File: config.mk
export PLATFORM = asap7
export DESIGN_NAME = pipelined_adder
export DESIGN_NICKNAME = d
export VERILOG_FILES = /design/src/rtl/adder_pkg.sv /design/src/rtl/adder_chunk.sv /design/src/rtl/pipelined_adder.sv
export SDC_FILE = /design/constraint.sdc
export NUM_CORES = 1
export LEC_CHECK = 0
export BUFFER_PORTS_ARGS = -buffer_cell BUFx2_ASAP7_75t_R
export CORE_ASPECT_RATIO = 2
export CORE_UTILIZATION = 64
export CORNER = TC
export DETAILED_ROUTE_END_ITERATION = 12
export PLACE_DENSITY = 0.95
export SLEW_MARGIN = 20
export SYNTH_ARGS = -nofsm -noshare
export SYNTH_HDL_FRONTEND = slang
export SYNTH_SLANG_ARGS = --single-unit
File: constraint.sdc
# times in ps, capacitances in fF
create_clock -name clk -period 1880 [get_ports clk]
set_input_delay 470 -clock clk [delete_from_list [all_inputs] [get_ports clk]]
set_output_delay 470 -clock clk [all_outputs]
set_load 1 [all_outputs]
File: src/rtl/adder_pkg.sv
// Shared types and configuration checks for the pipelined adder.
package adder_pkg;

    typedef enum logic [1:0] {
        OP_ADD = 2'd0,
        OP_ADC = 2'd1,
        OP_SUB = 2'd2
    } adder_op_t;

    // Legal configuration: positive chunk, at least one stage, width an exact multiple of chunk.
    function automatic bit cfg_ok(input int width, input int chunk);
        return (chunk > 0) && (width >= chunk) && ((width % chunk) == 0);
    endfunction

endpackage

File: src/rtl/adder_chunk.sv
// Combinational CHUNK-bit ripple adder; msb_cIn is the carry into the top bit, used for signed overflow.
module adder_chunk #(
    parameter int CHUNK = 16
) (
    input  logic [CHUNK-1:0] a,
    input  logic [CHUNK-1:0] b,
    input  logic             cIn,
    output logic [CHUNK-1:0] s,
    output logic             cOut,
    output logic             msb_cIn
);

    // Bit-serial ripple through the slice, capturing the carry that enters the MSB.
    always_comb begin
        logic c;
        s       = '0;
        msb_cIn = 1'b0;
        c       = cIn;
        for (int i = 0; i < CHUNK; i++) begin
            if (i == CHUNK - 1) msb_cIn = c;
            s[i] = a[i] ^ b[i] ^ c;
            c    = (a[i] & b[i]) | (a[i] & c) | (b[i] & c);
        end
        cOut = c;
    end

endmodule

File: src/rtl/pipelined_adder.sv
// Pipelined adder/subtractor: one CHUNK slice resolved per stage, carry registered between stages,
// valid/ready on both sides with a global stall (no skid buffer).
module pipelined_adder
    import adder_pkg::*;
#(
    parameter int WIDTH = 64,
    parameter int CHUNK = 16
) (
    input  logic             clk,
    input  logic             reset,
    input  logic             in_valid,
    output logic             in_ready,
    input  logic [WIDTH-1:0] a,
    input  logic [WIDTH-1:0] b,
    input  adder_op_t        op,
    input  logic             cIn,
    output logic             out_valid,
    input  logic             out_ready,
    output logic [WIDTH-1:0] sum,
    output logic             cOut,
    output logic             overflow,
    output logic             zero,
    output logic             negative
);

    localparam int STAGES = WIDTH / CHUNK;

    if (!cfg_ok(WIDTH, CHUNK)) begin : g_bad_cfg
        $error("pipelined_adder: WIDTH must be a non-zero multiple of CHUNK");
    end

    // Per-stage payload: operands still to be resolved, partial sum, carry into the next slice,
    // and the carry into the MSB of the slice just resolved.
    typedef struct packed {
        logic [WIDTH-1:0] a;
        logic [WIDTH-1:0] b;
        logic [WIDTH-1:0] s;
        logic             c;
        logic             msb_c;
    } stage_t;

    logic              stall;
    logic              take;
    logic [STAGES:1]   vld_pipe;
    stage_t            cond;

    assign out_valid = vld_pipe[STAGES];
    assign stall     = out_valid & ~out_ready;
    assign in_ready  = ~stall;
    assign take      = in_valid & in_ready;

    // Operand conditioning: subtract is a + ~b + 1; reserved op code behaves as plain add.
    always_comb begin
        cond   = '0;
        cond.a = a;
        case (op)
            OP_ADC:  begin cond.b = b;  cond.c = cIn;  end
            OP_SUB:  begin cond.b = ~b; cond.c = 1'b1; end
            default: begin cond.b = b;  cond.c = 1'b0; end
        endcase
    end

    // Valid shift register; whole pipe freezes on stall, bubbles included.
    always_ff @(posedge clk) begin
        if (reset) begin
            vld_pipe <= '0;
        end else if (!stall) begin
            vld_pipe[1] <= take;
            for (int k = 2; k <= STAGES; k++) vld_pipe[k] <= vld_pipe[k-1];
        end
    end

    for (genvar k = 0; k < STAGES; k++) begin : g_stg
        stage_t           src;
        stage_t           nxt;
        stage_t           q;
        logic [CHUNK-1:0] cs;
        logic             co;
        logic             mc;

        if (k == 0) begin : g_first
            assign src = cond;
        end else begin : g_rest
            assign src = g_stg[k-1].q;
        end

        adder_chunk #(.CHUNK(CHUNK)) u_chunk (
            .a       (src.a[k*CHUNK +: CHUNK]),
            .b       (src.b[k*CHUNK +: CHUNK]),
            .cIn     (src.c),
            .s       (cs),
            .cOut    (co),
            .msb_cIn (mc)
        );

        // Splice this stage's slice into the travelling partial sum.
        always_comb begin
            nxt                       = src;
            nxt.s[k*CHUNK +: CHUNK]   = cs;
            nxt.c                     = co;
            nxt.msb_c                 = mc;
        end

        // Stage register: cleared by reset, held while stalled.
        always_ff @(posedge clk) begin
            if (reset)       q <= '0;
            else if (!stall) q <= nxt;
        end
    end

    assign sum      = g_stg[STAGES-1].q.s;
    assign cOut     = g_stg[STAGES-1].q.c;
    assign overflow = g_stg[STAGES-1].q.c ^ g_stg[STAGES-1].q.msb_c;
    // Gated by valid so the cleared register after reset does not report zero.
    assign zero     = out_valid & ~|sum;
    assign negative = sum[WIDTH-1];

    // Operands are fully consumed by the last stage.
    logic unused_ok;
    assign unused_ok = ^{g_stg[STAGES-1].q.a, g_stg[STAGES-1].q.b};

endmodule

# Word level (Yosys, flattened, before mapping)
# Index checks and enable logic that the tools add are counted.
[totals]
mem_bits_rw = 0
ff_bits = 553
latch_bits = 0
mem_bits_ro = 0
out_inout_bits = 70
mem_count = 0
[classes]
magnitude_cmp = 0
n_eq_ne = 2
div = 0
n_mul = 0
n_reduce_logical = 2
shift = 0
n_bitwise = 455
muxes = 2
add_sub_neg = 0
[ops]
columns = ["cell", "count"]
rows = [
  ["$and A1 B1 Y1", 195],
  ["$xor A1 B1 Y1", 129],
  ["$or A1 B1 Y1", 128],
  ["$mux W64", 1],
  ["$not A64 Y64", 1],
  ["$reduce_or A64 Y1", 1],
  ["$eq A2 B1 Y1 const B", 1],
  ["$eq A2 B2 Y1 const B", 1],
  ["$not A1 Y1", 2],
  ["$pmux W1 S2", 1],
  ["$logic_not A1 Y1", 1],
]

# Depth between registers and ports, before layout
# Gate-level depths: netlist of run 1.
[logic_depth]
word_depth = 50
depth_mapped = 36
mapped_depth_nobuf = 35

# Cells and area by module
# From an unflattened synthesis of run 1, not the netlist that was laid out.
[hier_totals]
cells_unflattened = 1786
area_unflattened_um2 = 239.987
[by_module_without_submodules]
columns = ["module", "cells_per_inst", "area_each_um2", "instances"]
rows = [
  ["pipelined_adder", 1594, 217.592, 1],
  ["adder_chunk", 48, 5.599, 4],
]

# Least setup slack after synthesis of run 1
# OpenSTA, ideal clock, no wires.
[synth_path]
path_type = "input -> register"
start = "in op[1]"
end = "reg g_stg[0].q[1] (netlist bit)"
path_buffers = 2
path_stages = 36
slack_ps = 575.1
t_arrival_ps = 1284.8
path_cell_list = "INVx2 NOR2x2 BUFx4f BUFx4f XNOR2x2 FAx1 INVx1 FAx1 INVx1 FAx1 INVx1 FAx1 INVx1 FAx1 INVx1 FAx1 INVx1 FAx1 INVx1 FAx1 INVx1 FAx1 INVx1 FAx1 INVx1 FAx1 INVx1 FAx1 INVx1 FAx1 INVx1 FAx1 INVx1 FAx1 OR2x2 OA211x2"
[synth_via]
elab_chain_len = 50
elab_cells_between_ends = 84
classes_between = "eq/ne: 2; mux: 2; bitwise: 80"
[synth_lines]
columns = ["element", "line_no", "source"]
rows = [
  ["start, declared", "pipelined_adder.sv:15", "input adder_op_t op,"],
  ["$eq A2 B2 Y1 / $eq A2 B1 Y1 (equally long branches)", "pipelined_adder.sv:56", "case (op)"],
  ["$pmux W1 S2 / $mux W64 (equally long branches)", "pipelined_adder.sv:56", ""],
  ["$and A1 B1 Y1", "adder_chunk.sv:22", "c = (a[i] & b[i]) | (a[i] & c) | (b[i] & c);"],
  ["$or A1 B1 Y1 (2 in a row)", "adder_chunk.sv:22", ""],
  ["$and A1 B1 Y1", "adder_chunk.sv:22", ""],
  ["$or A1 B1 Y1 (2 in a row)", "adder_chunk.sv:22", ""],
  ["$and A1 B1 Y1", "adder_chunk.sv:22", ""],
  ["$or A1 B1 Y1 (2 in a row)", "adder_chunk.sv:22", ""],
  ["[... 30 more ...]", "-", ""],
  ["$and A1 B1 Y1", "adder_chunk.sv:22", ""],
  ["$or A1 B1 Y1 (2 in a row)", "adder_chunk.sv:22", ""],
  ["$and A1 B1 Y1", "adder_chunk.sv:22", ""],
  ["$or A1 B1 Y1 (2 in a row)", "adder_chunk.sv:22", ""],
  ["$and A1 B1 Y1", "adder_chunk.sv:22", ""],
  ["$or A1 B1 Y1", "adder_chunk.sv:22", ""],
  ["$or A1 B1 Y1 *", "adder_chunk.sv:22", ""],
  ["named net g_stg[0].co", "pipelined_adder.sv:78", "logic co;"],
  ["end signal, assigned", "pipelined_adder.sv:107", "else if (!stall) q <= nxt;"],
  ["end, declared", "pipelined_adder.sv:76", "stage_t q;"],
]
# The timed path passes the listed nets; every way through them passes the cells marked *.
# A chain may end at the register's enable or synchronous reset.

# Final worst setup path of run 1
# Same ends and word-level chain as after synthesis.

==> flow_summary.yaml, run 1 <==
critical_path:
  cpLargestDelayFamily: "adder cells"
  reg2reg_slack_ps: 1073
  crit_arrival_ps: 1291
  path_class: "in -> reg"
  critPathLaunch: "op[1]"
  crit_end: "g_stg[0].q[1]$_SDFFE_PP0N_"
  cp.required_ps: 1950
  path_depth: 35
  path_max_fanout: 17
  slowest_delay_ps: 49
  r2r_start: "g_stg[0].q[82]$_SDFFE_PP0N_"
  crit_buf_inv: 16
  reg2regPathDepth: 33
  end_kind: "flip-flop"
  cp_common_cell: "FAx1"
  cp_slowest_cell: "XNOR2x2"
  worst_setup_path_start_kind: "primary input"
  r2r-end: "g_stg[1].q[33]$_SDFFE_PP0N_"
timing:
  timing.fmax_mhz: 819
  rsz0062_at_grt: "no"
  finalSetupViolCount: 0
  max_slew_margin_pct: 12.2
  tightest_slew_ps: 281
  hold_viol: 0
  fin_crit_ps: 1221
  finClkSkew_ps: 9.88
  min_period_over_period_pct: 65.0
  setup_tns_ps: 0
  slew_viol_final: 0
detailed_routing:
  antenna_left: 0
  wl_m4_microns: 487
  drt-initial-drc-count: 527
  drcViolationCount: 0
  vias: 13775
  wl_mm: 3.82
  dr.pass1.iters: 4
  wl_m2_mm: 1.44
  dr_wl_m3_mm: 1.80
  routed_via_density: 6.89
  wl_per_cell_microns: 1.91
global_routing:
  grt_first_pass_wirelength_mm: 6.18
  grt_max_degree: 173
  grt_pass1_vias: 12670
  overflow: 0
  grt_usage_pct: 10.0
floorplan:
  dieWidth_microns: 15.5
  core_sq_um: 365
  die_area_sq_um: 452
  die_h_microns: 29.1
  start_util_pct: 64.4
  ios: 205
  rows: 100
logic_synthesis:
  synth.distinct_cells: 25
  ys_seq_elements: 361
  synth_nets: 1940
  yosysTopAreaCellShare_pct: 44.8
  synth_area_per_cell_sq_um: 0.135
  syn_inst: 1742
  synth_area_leader_cell: "DFFHQNx1"
  synth_most_common_cell: "DFFHQNx1"
  synthFlopType: "DFFHQNx1"
  yosys_warnings: 1
  seq_area_frac_synth_pct: 44.8
  netlist_area_sq_um: 235
  synthTopCellsByArea: "DFFHQNx1, OA211x2, NAND2x1, INVx1, FAx1"
  async_flop_share_pct: 0
  synth_common_cells: "DFFHQNx1, OA211x2, NAND2x1, INVx1, BUFx2"
place:
  place_area_sq_um: 241
  place.gp.congestion: 0.596
  io_buffers: 204
  hpwl_mm: 2.62
cts:
  cts_root_buffer: "BUFx8"
  htreeDepth: 1
  cts_hold_buf: 0
  clk_pin_slew_ps: 19
  insertion_delay_ps: 90
  cts_sinks: 361
  cts_buffers: 17
  postCtsResizedCells: 0
  cts_tree: "built"
  postCtsSetupBuffers: 0
  clock_path_buffers: 3
min_path:
  hold_path_depth: 1
  hp-class: "reg -> reg"
cells_and_area:
  n_antenna_cell: 0
  area_growth_pct: 6.49
  layout-drive-gt1-share_pct: 39.7
  final_area_sq_um: 250
  fin_nets: 1986
  nFillCells: 1591
run_status:
  status: "finished clean"
pwr:
  p_leak_nw: 221
  peakVddDrop_uv: 783
  power.density_nw_per_um2: 2000
flow_run:
  max_cap_violations: 0
==> cells by family after synthesis <==
logic type / count (synthesis) / synth area share [%]
flops: 361 / 44.8
fa+ha+maj: 63 / 5.48
compound gates: 364 / 18.0
simple gates: 383 / 14.5
xor+xnor: 66 / 4.51
buf+inv: 505 / 12.7
==> state kept, by name, indices dropped and copies added, names as in the netlist <==
signal	count
sum	64
vld_pipe	4
g_stg.q	292
cOut	1
==> layout make-up <==
class	count	area, sq um	area share [%]
sequential	361	105	42.1
multi-input combinational	876	99.8	39.9
timing repair buffer	215	17.2	6.89
inverter	317	14.1	5.63
clock buffer	23	6.94	2.77
tap	200	5.83	2.33
clock inverter	7	0.919	0.367
==> placed cells by master, fill, tap and decap left out, drive strengths merged, types with 12 or more instances in the layout <==
cell type	synthesis	final
DFFHQN	361	361
OA211	358	358
INV	317	323
NAND2	321	321
BUF	188	238
FA	63	63
XOR2	50	50
OR2	37	37
XNOR2	16	16
AND4	12	12
==> layer usage <==
metal,part of all wire (%),vias up,track usage [%]
M1,-,5466,-
M6,0,0,0
M2,38,7447,25.1
M7,0,-,0
M3,47,788,19.0
M4,13,74,3.48
M5,2.3,0,1.94
==> power by group <==
part / total [mW] / switching, mW / internal (mW) / leakage, nW
Clock: 0.159 / 0.0769 / 0.0816 / 11.8
Combinational: 0.0784 / 0.0342 / 0.0440 / 129
Sequential: 0.263 / 0.0112 / 0.252 / 81.1
==> worst min-delay path by stage <==
stage | from | slack, ps | to
finish | vld_pipe[3]$_SDFFE_PP0N_ | 57 | vld_pipe[4]$_SDFFE_PP0N_
global route | vld_pipe[3]$_SDFFE_PP0N_ | 59 | vld_pipe[4]$_SDFFE_PP0N_
CTS | vld_pipe[3]$_SDFFE_PP0N_ | 57 | vld_pipe[4]$_SDFFE_PP0N_
global placement | vld_pipe[3]$_SDFFE_PP0N_ | 59 | vld_pipe[4]$_SDFFE_PP0N_
detailed placement | vld_pipe[3]$_SDFFE_PP0N_ | 59 | vld_pipe[4]$_SDFFE_PP0N_
floorplan | vld_pipe[3]$_SDFFE_PP0N_ | 53 | vld_pipe[4]$_SDFFE_PP0N_
==> per-stage QoR <==
step                total power [mW]  worst slack [ps]  util, %  instances  hold WS (ps)
floorplan                      0.338               575        -       1742          53.1
global placement               0.348               573     66.1       1966          58.5
detailed placement             0.350               559     66.1       1966          59.4
CTS                            0.502               652     68.3       1996          57.4
global route                   0.511               610     68.6       1999          59.1
finish                         0.500               659     68.6       1999          57.0
Note: power is estimated with default switching activity, not from simulation.
==> run 2, diff against run 1 <==
--- a/config.mk
+++ b/config.mk
@@ -7,10 +7,10 @@
 export LEC_CHECK = 0
 export BUFFER_PORTS_ARGS = -buffer_cell BUFx2_ASAP7_75t_R
 export CORE_ASPECT_RATIO = 2
-export CORE_UTILIZATION = 64
+export CORE_UTILIZATION = 59
 export CORNER = TC
 export DETAILED_ROUTE_END_ITERATION = 12
-export PLACE_DENSITY = 0.95
+export PLACE_DENSITY = 0.91
 export SLEW_MARGIN = 20
 export SYNTH_ARGS = -nofsm -noshare
 export SYNTH_HDL_FRONTEND = slang
==> constraint.sdc (replaced) <==
# times in ps, capacitances in fF
create_clock -name clk -period 1190 [get_ports clk]
set_input_delay 297.5 -clock clk [delete_from_list [all_inputs] [get_ports clk]]
set_output_delay 297.5 -clock clk [all_outputs]
set_load 1 [all_outputs]
==> run 2 against run 1 <==
Sequential power is 58% higher. Clock skew is 0.87 ps higher. Design area is 0.76% higher. First-iteration DRC count is 8.9% lower. Register-to-register slack worse by 690 ps. Worst setup slack worse by 500 ps. Clock-buffer cell count is 7 higher. Combinational power is 61% higher. Die area is 7.6% higher. Utilization is 4.7 points lower. Critical path type unchanged. Highest routed layer unchanged.
==> flow_summary.yaml, run 2 (synthesized netlist as in run 1, its figures left out) <==
run_status:
  status: "finished clean"
floorplan:
  rows: 104
  start_util_pct: 59.6
  dieWidth_microns: 16.1
  ios: 205
  die_area_sq_um: 487
  core_sq_um: 394
  die_h_microns: 30.2
cts:
  cts_tree: "built"
  cts_sinks: 361
  cts_root_buffer: "BUFx8"
  cts_buffers: 18
  htreeDepth: 1
  insertion_delay_ps: 90
  cts_hold_buf: 0
  clk_pin_slew_ps: 19
  clock_path_buffers: 3
  postCtsResizedCells: 0
  postCtsSetupBuffers: 0
detailed_routing:
  dr.pass1.iters: 4
  antenna_left: 0
  routed_via_density: 6.88
  dr_wl_m3_mm: 1.84
  wl_m4_microns: 501
  wl_per_cell_microns: 1.94
  wl_mm: 3.91
  drt-initial-drc-count: 480
  wl_m2_mm: 1.49
  vias: 13837
  drcViolationCount: 0
pwr:
  power_frac_comb_pct: 15.8
  power_frac_clock_pct: 31.7
  p_switching_mw: 0.191
  netSwitchingFraction_pct: 24.0
  power.density_nw_per_um2: 3150
  internal_power_mw: 0.602
  p_seq_share_pct: 52.5
  peakVddDrop_uv: 1630
  p_leak_nw: 226
flow_run:
  max_cap_violations: 0
critical_path:
  cp_common_cell: "FAx1"
  path_class: "in -> reg"
  path_max_fanout: 3
  crit_arrival_ps: 1106
  worst_setup_path_start_kind: "primary input"
  reg2reg_slack_ps: 382
  cp_slowest_cell: "AND3x1"
  cp.required_ps: 1260
  end_kind: "flip-flop"
  slowest_delay_ps: 34
timing:
  timing.fmax_mhz: 965
  finClkSkew_ps: 10.8
  fin_crit_ps: 1036
  setup_tns_ps: 0
  slew_viol_final: 0
  hold_viol: 0
  min_period_over_period_pct: 87.0
  max_slew_margin_pct: 19.0
  whs_ps: 50.3
  finalSetupViolCount: 0
  tightest_slew_ps: 259
  rsz0062_at_grt: "no"
global_routing:
  grt_usage_pct: 9.39
  grt_first_pass_wirelength_mm: 6.20
  overflow: 0
  grt_max_degree: 231
  grt_pass1_vias: 12699
cells_and_area:
  seqCellArea_sq_um: 105
  final_cell_mix: "DFFHQNx1, OA211x2, NAND2x1"
  final_common_cell: "DFFHQNx1"
  largest_reg_flops: 292
  n_antenna_cell: 0
  layout-drive-gt1-share_pct: 39.9
  nFillCells: 1692
  multi_input_area_sq_um: 99.8
  top_register: "g_stg.q"
  area_growth_pct: 7.31
  fin_nets: 1991
place:
  place.gp.congestion: 0.562
  io_buffers: 204
  hpwl_mm: 2.65
min_path:
  hp-class: "reg -> reg"
[run 2: final cells by class]
class	instances	area share [%]
Tap cell	208	2.41
Clock buffer	30	3.01
Multi-Input combinational cell	876	39.6
Sequential cell	361	41.8
Timing Repair Buffer	219	7.56
Inverter	317	5.58
Clock inverter	1	0.0579
[run 2: per-layer routing]
| metal | vias to the layer above | part of all wire (%) | GRT usage (%) |
|---|---|---|---|
| M2 | 7467 | 38 | 23.9 |
| M3 | 832 | 47 | 17.6 |
| M1 | 5477 | - | - |
| M6 | 0 | 0 | 0 |
| M5 | 0 | 1.9 | 1.73 |
| M4 | 61 | 13 | 2.89 |
| M7 | - | 0 | 0 |
[run 2: final timing paths]
check | start | end | cells after the start
worst max-delay path | op[1] | g_stg[0].q[1]$_SDFFE_PP0N_ | 36
worst min-delay path | vld_pipe[3]$_SDFFE_PP0N_ | vld_pipe[4]$_SDFFE_PP0N_ | 1
worst max register to register | g_stg[0].q[82]$_SDFFE_PP0N_ | g_stg[1].q[33]$_SDFFE_PP0N_ | 33
worst min register to register | vld_pipe[3]$_SDFFE_PP0N_ | vld_pipe[4]$_SDFFE_PP0N_ | 1
[run 2: stage by stage]
stage	worst slack (ps)	instance area [sq um]	utilization, %	cells	power, mW
after detailed placement	54.1	241	61.2	1974	0.552
final	154	252	63.9	2012	0.793
after CTS	145	249	63.1	2005	0.794
after floorplan	57.6	235	-	1742	0.534
after global routing	102	252	63.9	2012	0.810
after global placement	71.0	241	61.2	1974	0.550
[run 2: critical path, delay by kind of cell]
kind,cells,cell delay (ps)
simple gates,3,83
buf+inv,16,297
compound gates,2,41
fa+ha+maj,15,384
[run 2: power groups by stage]
stage / Clock, mW / Combinational [mW] / Sequential, mW
final: 0.251 / 0.126 / 0.416
after detailed placement: 0 / 0.124 / 0.429
after global placement: 0 / 0.122 / 0.428
after CTS: 0.253 / 0.124 / 0.417
after floorplan: 0 / 0.107 / 0.427
after global routing: 0.262 / 0.132 / 0.417
